<file path="config.mk">
export PLATFORM = ihp-sg13g2
export DESIGN_NAME = load_store_unit
export DESIGN_NICKNAME = d
export VERILOG_FILES = /design/src/rtl/load_store_unit.sv
export SDC_FILE = /design/constraint.sdc
export NUM_CORES = 1
export LEC_CHECK = 0
export BUFFER_PORTS_ARGS = -buffer_cell sg13g2_buf_2
export CORE_MARGIN = 25
export CORE_UTILIZATION = 39
export CTS_CLUSTER_DIAMETER = 50
export DETAILED_ROUTE_END_ITERATION = 8
export GPL_ROUTABILITY_DRIVEN = 0
export GPL_TIMING_DRIVEN = 0
export PLACE_DENSITY = 0.65
export SLEW_MARGIN = 30
export SYNTH_ARGS = -nofsm -noshare
export SYNTH_HDL_FRONTEND = slang
export SYNTH_SLANG_ARGS = --single-unit
export TNS_END_PERCENT = 5
</file>
<file path="constraint.sdc">
create_clock -name i_clk -period 3.01 [get_ports i_clk]
set_input_delay 0.301 -clock i_clk [delete_from_list [all_inputs] [get_ports i_clk]]
set_output_delay 0.301 -clock i_clk [all_outputs]
set_load 0.05 [all_outputs]
</file>
<file path="src/rtl/load_store_unit.sv">
// load_store_unit: retires EX results to writeback or runs them as aligned loads/stores on a req/gnt/rvalid bus
module load_store_unit #(
  parameter int unsigned TIMEOUT_CYCLES = 0
) (
  input  logic        i_clk,
  input  logic        i_rst_n,
  input  logic        i_valid,
  input  logic        i_is_reg_write,
  input  logic        i_is_mem_read,
  input  logic        i_is_mem_write,
  input  logic [31:0] i_mem_address,
  input  logic [4:0]  i_rd_id,
  input  logic [31:0] i_mem_data,
  input  logic [31:0] i_reg_data,
  input  logic [2:0]  i_mem_funct3,
  output logic        o_stall,
  output logic        o_dmem_req,
  output logic        o_dmem_we,
  output logic [31:0] o_dmem_addr,
  output logic [31:0] o_dmem_wdata,
  output logic [3:0]  o_dmem_be,
  input  logic        i_dmem_gnt,
  input  logic        i_dmem_rvalid,
  input  logic [31:0] i_dmem_rdata,
  output logic        o_wb_enable,
  output logic [4:0]  o_wb_rd_id,
  output logic [31:0] o_wb_data,
  output logic        o_misaligned,
  output logic        o_bus_error
);
  typedef enum logic [1:0] {IDLE, REQ, WAIT_RESP} state_e;
  state_e      state_q, state_d;
  logic [31:0] addr_q, addr_d, data_q, data_d, wb_data_q, wb_data_d, cnt_q, cnt_d;
  logic [2:0]  f3_q, f3_d;
  logic [4:0]  rd_q, rd_d, wb_rd_q, wb_rd_d;
  logic        st_q, st_d, wb_en_q, wb_en_d, mis_q, mis_d, berr_q, berr_d;
  logic        mis, timeout;
  logic [1:0]  off;
  logic [3:0]  be;
  logic [31:0] wd, shifted, ld_val;
  // funct3[1:0] encodes size (00 byte, 01 half, else word); bit 2 selects zero extension
  assign mis     = i_mem_funct3[1:0] == 2'b00 ? 1'b0 :
                   i_mem_funct3[1:0] == 2'b01 ? i_mem_address[0] : |i_mem_address[1:0];
  assign timeout = TIMEOUT_CYCLES != 0 && cnt_q == 32'(TIMEOUT_CYCLES - 1);
  assign off     = addr_q[1:0];
  assign shifted = i_dmem_rdata >> {off, 3'b000};
  assign ld_val  = f3_q[1:0] == 2'b00 ? {{24{~f3_q[2] & shifted[7]}}, shifted[7:0]} :
                   f3_q[1:0] == 2'b01 ? {{16{~f3_q[2] & shifted[15]}}, shifted[15:0]} : i_dmem_rdata;
  assign be      = !st_q ? 4'hF : f3_q[1:0] == 2'b00 ? 4'b0001 << off :
                   f3_q[1:0] == 2'b01 ? 4'b0011 << off : 4'hF;
  assign wd      = f3_q[1:0] == 2'b00 ? {4{data_q[7:0]}} :
                   f3_q[1:0] == 2'b01 ? {2{data_q[15:0]}} : data_q;
  assign o_stall      = state_q != IDLE;
  assign o_dmem_req   = state_q == REQ;
  assign o_dmem_we    = o_dmem_req & st_q;
  assign o_dmem_addr  = o_dmem_req ? {addr_q[31:2], 2'b00} : '0;
  assign o_dmem_be    = o_dmem_req ? be : '0;
  assign o_dmem_wdata = o_dmem_req ? wd : '0;
  assign o_wb_enable  = wb_en_q;
  assign o_wb_rd_id   = wb_rd_q;
  assign o_wb_data    = wb_data_q;
  assign o_misaligned = mis_q;
  assign o_bus_error  = berr_q;
  // next state: accept in IDLE, hold request until grant, wait for read data, abort on timeout
  always_comb begin
    state_d   = state_q;
    addr_d    = addr_q;
    data_d    = data_q;
    f3_d      = f3_q;
    rd_d      = rd_q;
    st_d      = st_q;
    wb_en_d   = 1'b0;
    wb_rd_d   = wb_rd_q;
    wb_data_d = wb_data_q;
    mis_d     = 1'b0;
    berr_d    = 1'b0;
    case (state_q)
      IDLE: if (i_valid) begin
        if (i_is_mem_read || i_is_mem_write) begin
          if (mis) mis_d = 1'b1;
          else begin
            state_d = REQ;
            addr_d  = i_mem_address;
            data_d  = i_mem_data;
            f3_d    = i_mem_funct3;
            rd_d    = i_rd_id;
            st_d    = ~i_is_mem_read;
          end
        end else if (i_is_reg_write) begin
          wb_en_d   = |i_rd_id;
          wb_rd_d   = i_rd_id;
          wb_data_d = i_reg_data;
        end
      end
      REQ: if (i_dmem_gnt) state_d = st_q ? IDLE : WAIT_RESP;
      else if (timeout) begin
        state_d = IDLE;
        berr_d  = 1'b1;
      end
      WAIT_RESP: if (i_dmem_rvalid) begin
        state_d   = IDLE;
        wb_en_d   = |rd_q;
        wb_rd_d   = rd_q;
        wb_data_d = ld_val;
      end else if (timeout) begin
        state_d = IDLE;
        berr_d  = 1'b1;
      end
      default: state_d = IDLE;
    endcase
  end
  // timeout counter restarts on every state change and sits at zero in IDLE
  assign cnt_d = (state_q == IDLE || state_d != state_q) ? '0 : cnt_q + 32'd1;
  // state and output registers
  always_ff @(posedge i_clk or negedge i_rst_n) begin
    if (!i_rst_n) begin
      state_q   <= IDLE;
      cnt_q     <= '0;
      addr_q    <= '0;
      data_q    <= '0;
      f3_q      <= '0;
      rd_q      <= '0;
      st_q      <= 1'b0;
      wb_en_q   <= 1'b0;
      wb_rd_q   <= '0;
      wb_data_q <= '0;
      mis_q     <= 1'b0;
      berr_q    <= 1'b0;
    end else begin
      state_q   <= state_d;
      cnt_q     <= cnt_d;
      addr_q    <= addr_d;
      data_q    <= data_d;
      f3_q      <= f3_d;
      rd_q      <= rd_d;
      st_q      <= st_d;
      wb_en_q   <= wb_en_d;
      wb_rd_q   <= wb_rd_d;
      wb_data_q <= wb_data_d;
      mis_q     <= mis_d;
      berr_q    <= berr_d;
    end
  end
endmodule

</file>
Yosys cells after proc, flatten, opt, wreduce, memory -nomap -nowiden. Index checks and enable logic that the tools add are counted.

Input port bits: 144. Memories kept: 0. Latch bits: 0. Bits in read-only memories: 0. RAM bits: 0. Word-level logic and storage cells: 80. Register bits after elaboration: 114.

Bitwise logic cells: 6. Muxes and demuxes: 38. Divide/modulo/power cells: 0. Reductions and logical operators: 12. Equal/unequal tests: 11. Shifts and indexed selects: 3. Multiply operators: 0. Order comparisons: 0. Add/subtract/negate cells: 0.

Operators with widths (count): two-way mux 32 bit (10); case mux 32 bit (2 select lines) (1); right shift 32 x 5 -> 16 bit (1); two-way mux 5 bit (4); two-way mux 4 bit (4); two-way mux 2 bit (6); inequality test 2 bit, second input constant (6); two-way mux 1 bit (10); case mux 5 bit (2 select lines) (1); AND reduction 5 bit (2); OR reduction 5 bit (2); == test 2 x 1 -> 1 bit, second input constant (3); logical NOT 2 bit (3); case mux 2 bit (3 select lines) (1); AND reduction 4 bit (1); nonzero test 2 bit (2); << shifter 1 x 2 -> 4 bit, first input constant (1); << shifter 2 x 2 -> 4 bit, first input constant (1); bitwise AND 1 bit (3); NOT 1 bit (3); == test 2 bit, second input constant (1); inequality test 2 x 1 -> 1 bit, second input constant (1); case mux 1 bit (2 select lines) (1); OR reduction 2 bit (1); logical OR 1 bit (1).

Depth between registers and ports, before layout. Gate-level depths: netlist of run 1.

Depth after elaboration: 7. Gate-level depth with buffers: 8.

Least setup slack after synthesis of run 1. No wires, ideal clock.

Path kind: flip-flop to output port. From: reg f3_q[1]. To: out o_dmem_wdata[21]. Path slack: 1.707 ns. Cell stages (with the launch flop): 7. Path buffers: 4. Data arrival time: 1.002 ns. Data required time: 2.709 ns. Cell sequence: dfrbpq_1 > buf_2 > buf_2 > buf_2 > buf_2 > nand2b_1 > a21oi_1.

Word-level cells in the longest chain between the ends: 4. Elaborated cells on any way between the ends: 5. Classes of those cells: eq/ne (1); mux (3); reduce/logical (1).

Ends and longest elaborated chain: start: declaration (line 34) `logic [2:0] f3_q, f3_d;`; start signal: assignment (line 121) `f3_q <= '0;`; start signal: assignment (line 134) `f3_q <= f3_d;`; == test 2 x 1 -> 1 bit (line 52) `f3_q[1:0] == 2'b01 ? {2{data_q[15:0]}} : data_q;`; two-way mux 32 bit (line 52); two-way mux 32 bit * (line 51) `assign wd = f3_q[1:0] == 2'b00 ? {4{data_q[7:0]}} :`; two-way mux 32 bit * (line 58) `assign o_dmem_wdata = o_dmem_req ? wd : '0;`; end: declaration (line 20) `output logic [31:0] o_dmem_wdata,`.

Mark *: on every way between the ends. The rest lies on a longest branch, timed or not.

Worst setup path in the final report of run 1.
From: reg f3_q[1]. To: out o_dmem_wdata[18].

Same word-level chain as after synthesis.

==> results of run 1 <==
[placed cells by master (no fill, tap or decap), drive strengths merged]
master    n
nor4      2
or2       9
a21o      7
nor2b    14
nand3b    3
tielo     3
mux4      1
or4       1
buf     417
nand2    50
a22oi    15
nand2b   22
inv      44
and2     42
o21ai    25
a221oi   29
nor2     16
nand4     1
a21oi    66
mux2     89
dfrbpq  114
nor3     18
[path summary, 6_finish.rpt]
kind | from | cells after the start | endpoint
max in group asynchronous | i_rst_n | 5 | o_wb_data[17]$_DFFE_PN0P_
min in group asynchronous | i_rst_n | 3 | addr_q[28]$_DFFE_PN0P_
max reg2reg | state_q[0]$_DFFE_PN0P_ | 8 | data_q[29]$_DFFE_PN0P_
max | f3_q[1]$_DFFE_PN0P_ | 10 | o_dmem_wdata[18]
min reg2reg | o_wb_data[11]$_DFFE_PN0P_ | 2 | o_wb_data[11]$_DFFE_PN0P_
min | i_dmem_rvalid | 2 | state_q[1]$_DFFE_PN0P_
[per-layer routing]
metal | vias to the layer above | GRT usage, % | wire length, µm | share of wire, %
Metal3 | 76 | 16.93 | 17410 | 51
Metal1 | 2968 | - | - | -
Metal5 | - | 0 | 21 | 0.061
Metal2 | 2699 | 20.74 | 16160 | 47
Metal4 | 2 | 0.09152 | 558 | 1.6
[stage by stage]
| step | utilization (%) | hold WS (ps) | total power [W] |
|---|---|---|---|
| floorplan | - | 284.7 | 0.004688 |
| global placement | 47.99 | 271.8 | 0.005411 |
| detailed placement | 49.61 | 275.5 | 0.005496 |
| CTS | 55.24 | 69.87 | 0.007732 |
| global route | 55.24 | 68.11 | 0.008021 |
| finish | 55.24 | 80.80 | 0.007710 |
[power groups by stage]
| stage | Sequential, W | Clock, W | Combinational, W |
|---|---|---|---|
| after floorplan | 0.00343 | 0 | 0.00126 |
| after global placement | 0.00312 | 0 | 0.00229 |
| after detailed placement | 0.00311 | 0 | 0.00238 |
| after CTS | 0.00311 | 0.00224 | 0.00239 |
| after global routing | 0.00316 | 0.00232 | 0.00254 |
| final | 0.00310 | 0.00223 | 0.00238 |
[kinds of logic (layout without fill, tap and decap cells)]
kind of cell | Yosys count | in the layout | share of synthesized area (%)
simple gates | 178 | 178 | 13.84
compound gates | 142 | 142 | 13.43
flops | 114 | 114 | 49.90
mux | 90 | 90 | 14.77
buf+inv | 84 | 461 | 7.992
other cells | 1 | 3 | 0.06484
[worst max-delay path: cells and delay by family (launching register included)]
kind,cells,cell delay (ps)
compound gates,1,80
simple gates,1,130
flops,1,170
buf+inv,8,1240
[final cells by class]
class,count,share of cell area (%)
buffer,54,4.711
sequential,114,35.98
timing repair buffer,314,17.62
inverter,30,1.052
clock inverter,14,0.4909
multi-input combinational,410,30.32
clock buffer,49,9.690
tie,3,0.1403
[sequential cells by signal, indices dropped and copies added (netlist names)]
| name | flops |
|---|---|
| state_q | 2 |
| o_wb_enable | 1 |
| addr_q | 32 |
| o_wb_data | 32 |
| st_q | 1 |
| rd_q | 5 |
| f3_q | 3 |
| data_q | 32 |
| o_misaligned | 1 |
| o_wb_rd_id | 5 |
==> run metrics, run 1 <==
vias per inst 5.815; RSZ-0062 raised after global routing false; share of cells above drive strength 1 34.82%; Final Slew Violations 0; initial antenna violation count 0; clk_skew 6.670 ps; Critical Path, Cell by Cell buf_2 -> buf_2 -> buf_1 -> buf_2 -> buf_1 -> buf_2 -> buf_1 -> nand2b_1 -> a21oi_1 -> buf_2; Post-CTS Hold Buffers 0; fillers 1536; clk buf depth 3; arrival time worst endpoint 2000 ps; clk root buf buf_8; worst skew pair latency 370 ps; sequential power share 40.3%; period utilisation layout 76.58%; initial core utilization 39.83%; setup tns final 0 ps; worst rel slew slack 86.58%; Detail Route Antenna Nets 0; number of I/O pins 255; num rows 44; CP max stage cell buf_1; Post-Place Worst Slack 1141 ps; DRC 0; CP Launch Type register; Die X 219.4 µm; cts bufs inserted 49; Design Area, Final 15520 µm²; post-synthesis cell count 609; most common cell in the synthesized netlist dfrbpq_1; Die Ht 219.4 µm; VDD IR max 4705 µV; post-CTS sizing 0; max-cap viol count 0; outcome complete, but fails checks; Worst-path clk slew 20 ps; most used cell, CP buf_2; via count 5745; Net Sw Power 0.002332 W; CTS tree built; Yosys top cell by area dfrbpq_1; die area 48140 µm²; PortBufs 251; first-pass GRT wire length 49050 µm; clock sink count 114; CP max FO 8; Synth top area share 49.90%; flop2flop setup slack 1300 ps; post-synthesis sequential area ratio 49.90%; Crit. End Element output port; Max Clk Rate 433.8 MHz; Leak 914.6 nW; Ant. Diodes 0; Post-synth top cells dfrbpq_1, mux2_1, a21oi_1, nand2_1, and2_1; placed instance area 13940 µm²; Synth Flop Type dfrbpq_1; total gr overflow 0; Synth cell types 31; WL per Instance 34.57 µm; max incr delay on CP 240 ps; CP required 2710 ps; failing checks fanout limit; Switching Share 30.24%; drt pass-1 iters 4; pins over their fanout limit 1; final setup fails 0; placed cells 925; syn_area_per_cell 18.38 µm²; DRT iter0 DRCs 344; Comb power frac 30.8%; kind of critical path register to output port; area grow syn2layout 38.68%; Final #Nets 1120; Synthesis Warnings 1; Tapcells 0; register area 5585 µm²; Yosys reg bits 114; Routed WL 34150 µm; gr usage total 9.358%; Final Hold Viols 0; H-tree Lvls 5; clock period minus worst slack 2305 ps; top post-synthesis cells by area dfrbpq_1, mux2_1, a21oi_1; post-DP HPWL 28000 µm; Clk pwr share 28.9%; setup ws final 705.0 ps; core area 28100 µm²; maximum number of pins on one net before global-route repair 17; Slew @ Worst Pin 336.5 ps; worst hold path type input pin to register; Multi-input gate area 4707 µm²; mapped cell area 11190 µm²; vias in the first global route 6376; Internal Power 0.005378 W; fin cells 988; number of post-CTS setup repair buffers 0; PwrDens 496.7 nW/µm²
No activity file was read; power rests on OpenSTA's default activity.
==> inputs of run 2 (changes only) <==
ABC_AREA = 1   (was not set)
PLACE_DENSITY = 0.68   (was 0.65)
clock period = 2.1 ns   (was 3.01 ns; I/O delays follow)
==> run 2 against run 1 <==
The run still ends with fanout limit unresolved. Design area rose by 4.4%. Sequential cell count did not move. Power rose by 54%. Area after synthesis rose by 2.7%. Synthesized cell count rose by 19%. Combinational power rose by 72%. Non-clock buffer count rose by 20. Setup slack got worse by 560 ps. Cell count rose by 14%. Register-to-register slack got worse by 750 ps. Hold slack got worse by 46 ps. Count of clock-buffer cells in the layout did not move.
==> run metrics, run 2 <==
pins over their fanout limit 1; reg-to-reg startpoint state_q[1]$_DFFE_PN0P_; Slew @ Worst Pin 287.3 ps; drt pass-1 iters 4; final setup fails 0; Worst-path clk slew 20 ps; number of I/O pins 255; clk buf depth 3; worst skew pair latency 370 ps; CP max FO 8; Synth cell types 28; Yosys reg bits 114; Final Hold Viols 0; die area 49130 µm²; CP max stage cell buf_1; outcome complete, but fails checks; kind of critical path register to output port; post-synthesis sequential area ratio 48.60%; Setup crit start f3_q[1]$_DFFE_PN0P_; clock sink count 114; total gr overflow 0; Ant. Diodes 0; Final Core Density 55.73%; core area 29070 µm²; first-pass GRT wire length 49130 µm; top post-synthesis cells by area dfrbpq_1, nand2_1, mux2_1; Synthesis Warnings 1; vias per inst 5.478; WL per Instance 30.91 µm; total power 0.01190 W; setup tns final 0 ps; CTS tree built; post-synthesis cell count 725; DRT iter0 DRCs 310; initial core utilization 39.53%; PortBufs 251; Synth top area share 48.60%; arrival time worst endpoint 1750 ps; Post-synth top cells nand2_1, dfrbpq_1, mux2_1, a21oi_1, inv_1; Die X 221.7 µm; fin cells 1127; Tapcells 0; DRC 0; Metal2 wire length 16780 µm; Metal3 wire length 17050 µm; share of cells above drive strength 1 31.77%; syn_area_per_cell 15.85 µm²; post-DP HPWL 28470 µm; clk_skew 17.49 ps; period utilisation layout 93.22%; H-tree Lvls 5; worst rel slew slack 88.54%; Final Slew Violations 0; max incr delay on CP 210 ps; Crit. End Element output port; Final #Nets 1259; maximum number of pins on one net before global-route repair 17; WHS 34.99 ps; CP Launch Type register; WL Metal4 999 µm; Detail Route Antenna Nets 0; placed cells 1042; most common cell in the synthesized netlist nand2_1; initial antenna violation count 0; clk root buf buf_8; cts bufs inserted 49; Critical Path, Cell by Cell buf_8 -> buf_2 -> inv_8 -> buf_2 -> nand2b_1 -> buf_1 -> buf_1 -> nor2_1 -> a221oi_1 -> nor2_1 -> buf_2; most common cell after layout, fill and taps aside buf_2; Leak 931.4 nW; most used cell, CP buf_2; area grow syn2layout 40.98%; failing checks fanout limit; Routed WL 34840 µm; vias in the first global route 6574; Max Clk Rate 510.8 MHz; via count 6174; max-cap viol count 0; mapped cell area 11490 µm²; VDD IR max 9004 µV; most frequent cells in the layout buf_2, nand2_1, dfrbpq_1; CP required 1890 ps; worst hold path type input pin to register; Die Ht 221.7 µm; PwrDens 734.7 nW/µm²; HP Start i_mem_address[25]; num rows 45; RSZ-0062 raised after global routing false; gr usage total 9.254%; Yosys top cell by area dfrbpq_1; clock period minus worst slack 1958 ps; Synth Flop Type dfrbpq_1
run 2: cell count changes in the layout (fill, tap and decap cells not counted), moves of 8 or more:
| cell | previous run | this run |
|---|---|---|
| dlygate4sd3_1 | 0 | 21 |
| o21ai_1 | 25 | 42 |
| nand2_1 | 49 | 168 |
| and2_1 | 42 | 0 |
| or2_1 | 9 | 0 |
| inv_1 | 44 | 62 |
| nor2_1 | 12 | 43 |
| mux2_1 | 89 | 62 |
| a221oi_1 | 29 | 8 |
| nor3_1 | 18 | 2 |
| nor2b_1 | 13 | 40 |
| a22oi_1 | 15 | 7 |
| nand3_1 | 0 | 38 |
run 2: worst paths after layout:
path / cells past startpoint / endpoint / slack [ps]
worst max-delay path: 11 / o_dmem_wdata[31] / 140
worst min-delay path: 2 / addr_q[25]$_DFFE_PN0P_ / 30
worst max register to register: 10 / addr_q[29]$_DFFE_PN0P_ / 550
worst min register to register: 2 / o_wb_data[27]$_DFFE_PN0P_ / 290
max in group asynchronous: 6 / data_q[18]$_DFFE_PN0P_ / 910
min in group asynchronous: 3 / state_q[1]$_DFFE_PN0P_ / 370
run 2: repair_timing:
item,4_1_cts,5_1_grt
setup buffers,1,0
resized for setup,2,5
hold endpoints to repair,1,20
endpoints found under the setup margin,15,20
pin swaps,1,0
hold buffers,1,20
run 2: stage by stage:
step                instance area, µm²  setup WS (ps)
CTS                              15850          47.28
finish                           16200          142.3
detailed placement               14250          264.2
global route                     16200          33.87
floorplan                        11510          572.5
global placement                 13780          169.0
run 2: layout make-up:
type	count	area, µm²
Fill cell	1631	12870
Tie cell	3	21.77
Sequential cell	114	5585
Clock inverter	14	76.20
Multi-Input combinational cell	505	4857
Timing Repair Buffer	337	3110
Clock buffer	49	1504
Buffer	51	714.9
Inverter	54	330.2
run 2: metal layers:
metal   share of wire [%]  GRT usage (%)  up-vias
Metal1                  -              -     3251
Metal4                2.9         0.1630        0
Metal5                  0              0        -
Metal3                 49          16.33      122
Metal2                 48          20.96     2801
run 2: cells by family after synthesis:
kind of cell | count (synthesis) | synth area share (%)
buffers and inverters | 105 | 9.095
flip-flops | 114 | 48.60
multiplexers | 62 | 9.790
other | 1 | 0.06316
AND/OR/NAND/NOR | 323 | 22.42
AO/OA/AOI/OAI | 120 | 10.02
run 2: where the power goes:
group          total [W]  switching (W)  internal [W]
Sequential       0.00464       0.000358       0.00428
Combinational    0.00409        0.00255       0.00154
Clock            0.00317       0.000894       0.00227
Total             0.0119        0.00380       0.00810
run 2: critical path: cells and delay by family, from the launching register on:
kind	cells	cell delay, ps
buffers and inverters	7	880
AND/OR/NAND/NOR	3	220
AO/OA/AOI/OAI	1	100
flip-flops	1	180
==> inputs of run 3 (changes only) <==
CORE_UTILIZATION = 46   (was 39)
PLACE_DENSITY = 0.78   (was 0.68)
==> run 3 against run 2 <==
Non-clock buffer count is 21 lower. Critical endpoint is now o_dmem_wdata[29]. The run still ends with fanout limit unresolved. Critical path type unchanged. Via count rose by 0.36%. Setup slack improved by 0.70 ps.
==> run metrics, run 3 (synthesis gave the netlist of run 2 again) <==
outcome complete, but fails checks; failing checks fanout limit; Comb power frac 34.3%; worst hold path type input pin to register; Setup crit start f3_q[1]$_DFFE_PN0P_; RR Endpoint addr_q[20]$_DFFE_PN0P_; DRT iter0 DRCs 305; hold depth 3; total power 0.01186 W; flop2flop setup slack 520 ps; die area 43280 µm²; CP required 1890 ps; Routed WL 33560 µm; PwrDens 747.4 nW/µm²; post-DP HPWL 27670 µm; kind of critical path register to output port; number of I/O pins 255; core area 24400 µm²; Final Hold Viols 0; Hold EP f3_q[2]$_DFFE_PN0P_; Internal Power 0.008079 W; fillers 1243; WHS 26.75 ps; reg-to-reg startpoint state_q[1]$_DFFE_PN0P_; H-tree Lvls 5; first-pass GRT wire length 47940 µm; via count 6196; Die X 208.1 µm; Switching Share 31.87%; VDD IR max 13590 µV; Ant. Diodes 0; CP max FO 8; clk root buf buf_8; most common cell after layout, fill and taps aside buf_2; worst rel slew slack 87.21%; clock period minus worst slack 1957 ps; vias per inst 5.602; setup tns final 0 ps; initial antenna violation count 0; Tapcells 0; PortBufs 251; Leak 660.6 nW; final setup fails 0; Worst-path clk slew 20 ps; Final #Nets 1238; Net Sw Power 0.003779 W; Clk pwr share 26.7%; Final Slew Violations 0; sequential power share 39.1%; RSZ-0062 raised after global routing false; period utilisation layout 93.19%; num rows 41; cts bufs inserted 49; DRC 0; R2R cell count 10; Detail Route Antenna Nets 0; area grow syn2layout 38.07%; number of post-CTS setup repair buffers 0; Crit. End Element output port; clock sink count 114; WL per Instance 30.34 µm; Die Ht 208.1 µm; arrival time worst endpoint 1750 ps; most frequent cells in the layout buf_2, nand2_1, dfrbpq_1; clk buf depth 3; CP Launch Type register; total gr overflow 0; clk_skew 10.23 ps; share of cells above drive strength 1 32.37%; drt pass-1 iters 4; pins over their fanout limit 1; Max Clk Rate 511.0 MHz; initial core utilization 47.09%; Slew @ Worst Pin 320.6 ps; vias in the first global route 6310; HP Start i_mem_funct3[2]; maximum number of pins on one net before global-route repair 17; worst skew pair latency 370 ps; max-cap viol count 0; gr usage total 10.14%; CTS tree built
-- run 3: changes by cell type in the layout (fill, tap and decap cells not counted), sizes merged --
cell / delta
buf: -1
dlygate4sd3: -20
-- run 3: worst max-delay path, stage by stage (launching register included) --
cell and delay (ps):
dfrbpq_1 170, buf_8 80, buf_2 150, inv_8 30
buf_2 120, nand2_2 150, inv_2 50, buf_4 100
buf_2 150, a221oi_1 120, nor2_1 90, buf_2 170
-- run 3: layout make-up --
class	instances	area (µm²)	share of cell area (%)
Tie cell	3	21.77	0.1372
Multi-Input combinational cell	505	4857	30.62
Timing Repair Buffer	316	2776	17.50
Clock buffer	49	1504	9.481
Sequential cell	114	5585	35.20
Inverter	54	330.2	2.081
Buffer	51	714.9	4.506
Clock inverter	14	76.20	0.4803
-- run 3: how the worst max path moves through the flow --
stage               slack (ps)  cells after the start                     end
floorplan                  570                      6        o_dmem_wdata[30]
global placement           210                      1  addr_q[27]$_DFFE_PN0P_
detailed placement         240                     11        o_dmem_wdata[24]
CTS                         20                     11        o_dmem_wdata[24]
global route                 2                     11        o_dmem_wdata[15]
finish                     140                     11        o_dmem_wdata[29]
-- run 3: per-stage QoR --
step	cells	cell area [µm²]	utilization, %	worst slack (ps)
3_3_place_gp	978	13780	56.48	213.9
3_5_place_dp	1042	14250	58.39	239.3
4_1_cts	1105	15830	64.89	16.78
6_report	1106	15870	65.02	143.0
2_1_floorplan	727	11510	-	572.5
5_1_grt	1106	15870	65.02	2.159
-- run 3: per-layer routing --
layer / vias up / wire (µm) / track usage, %
Metal2: 2851 / 16470 / 23.58
Metal5: - / 13 / 0
Metal3: 139 / 16270 / 17.54
Metal4: 2 / 811 / 0.03083
Metal1: 3204 / - / -
-- run 3: power groups by stage --
stage          sequential, W  clock [W]  combinational (W)
2_1_floorplan        0.00509          0            0.00229
3_5_place_dp         0.00464          0            0.00404
3_3_place_gp         0.00464          0            0.00386
5_1_grt              0.00471    0.00329            0.00435
4_1_cts              0.00464    0.00318            0.00406
6_report             0.00463    0.00316            0.00407
-- run 3: timing repair --
| action | 4_1_cts | 5_1_grt |
|---|---|---|
| hold buffers | 0 | 1 |
| pin swaps | 1 | 0 |
| resized for setup | 3 | 4 |
| endpoints found under the hold margin | 0 | 1 |
| endpoints found under the setup margin | 15 | 26 |
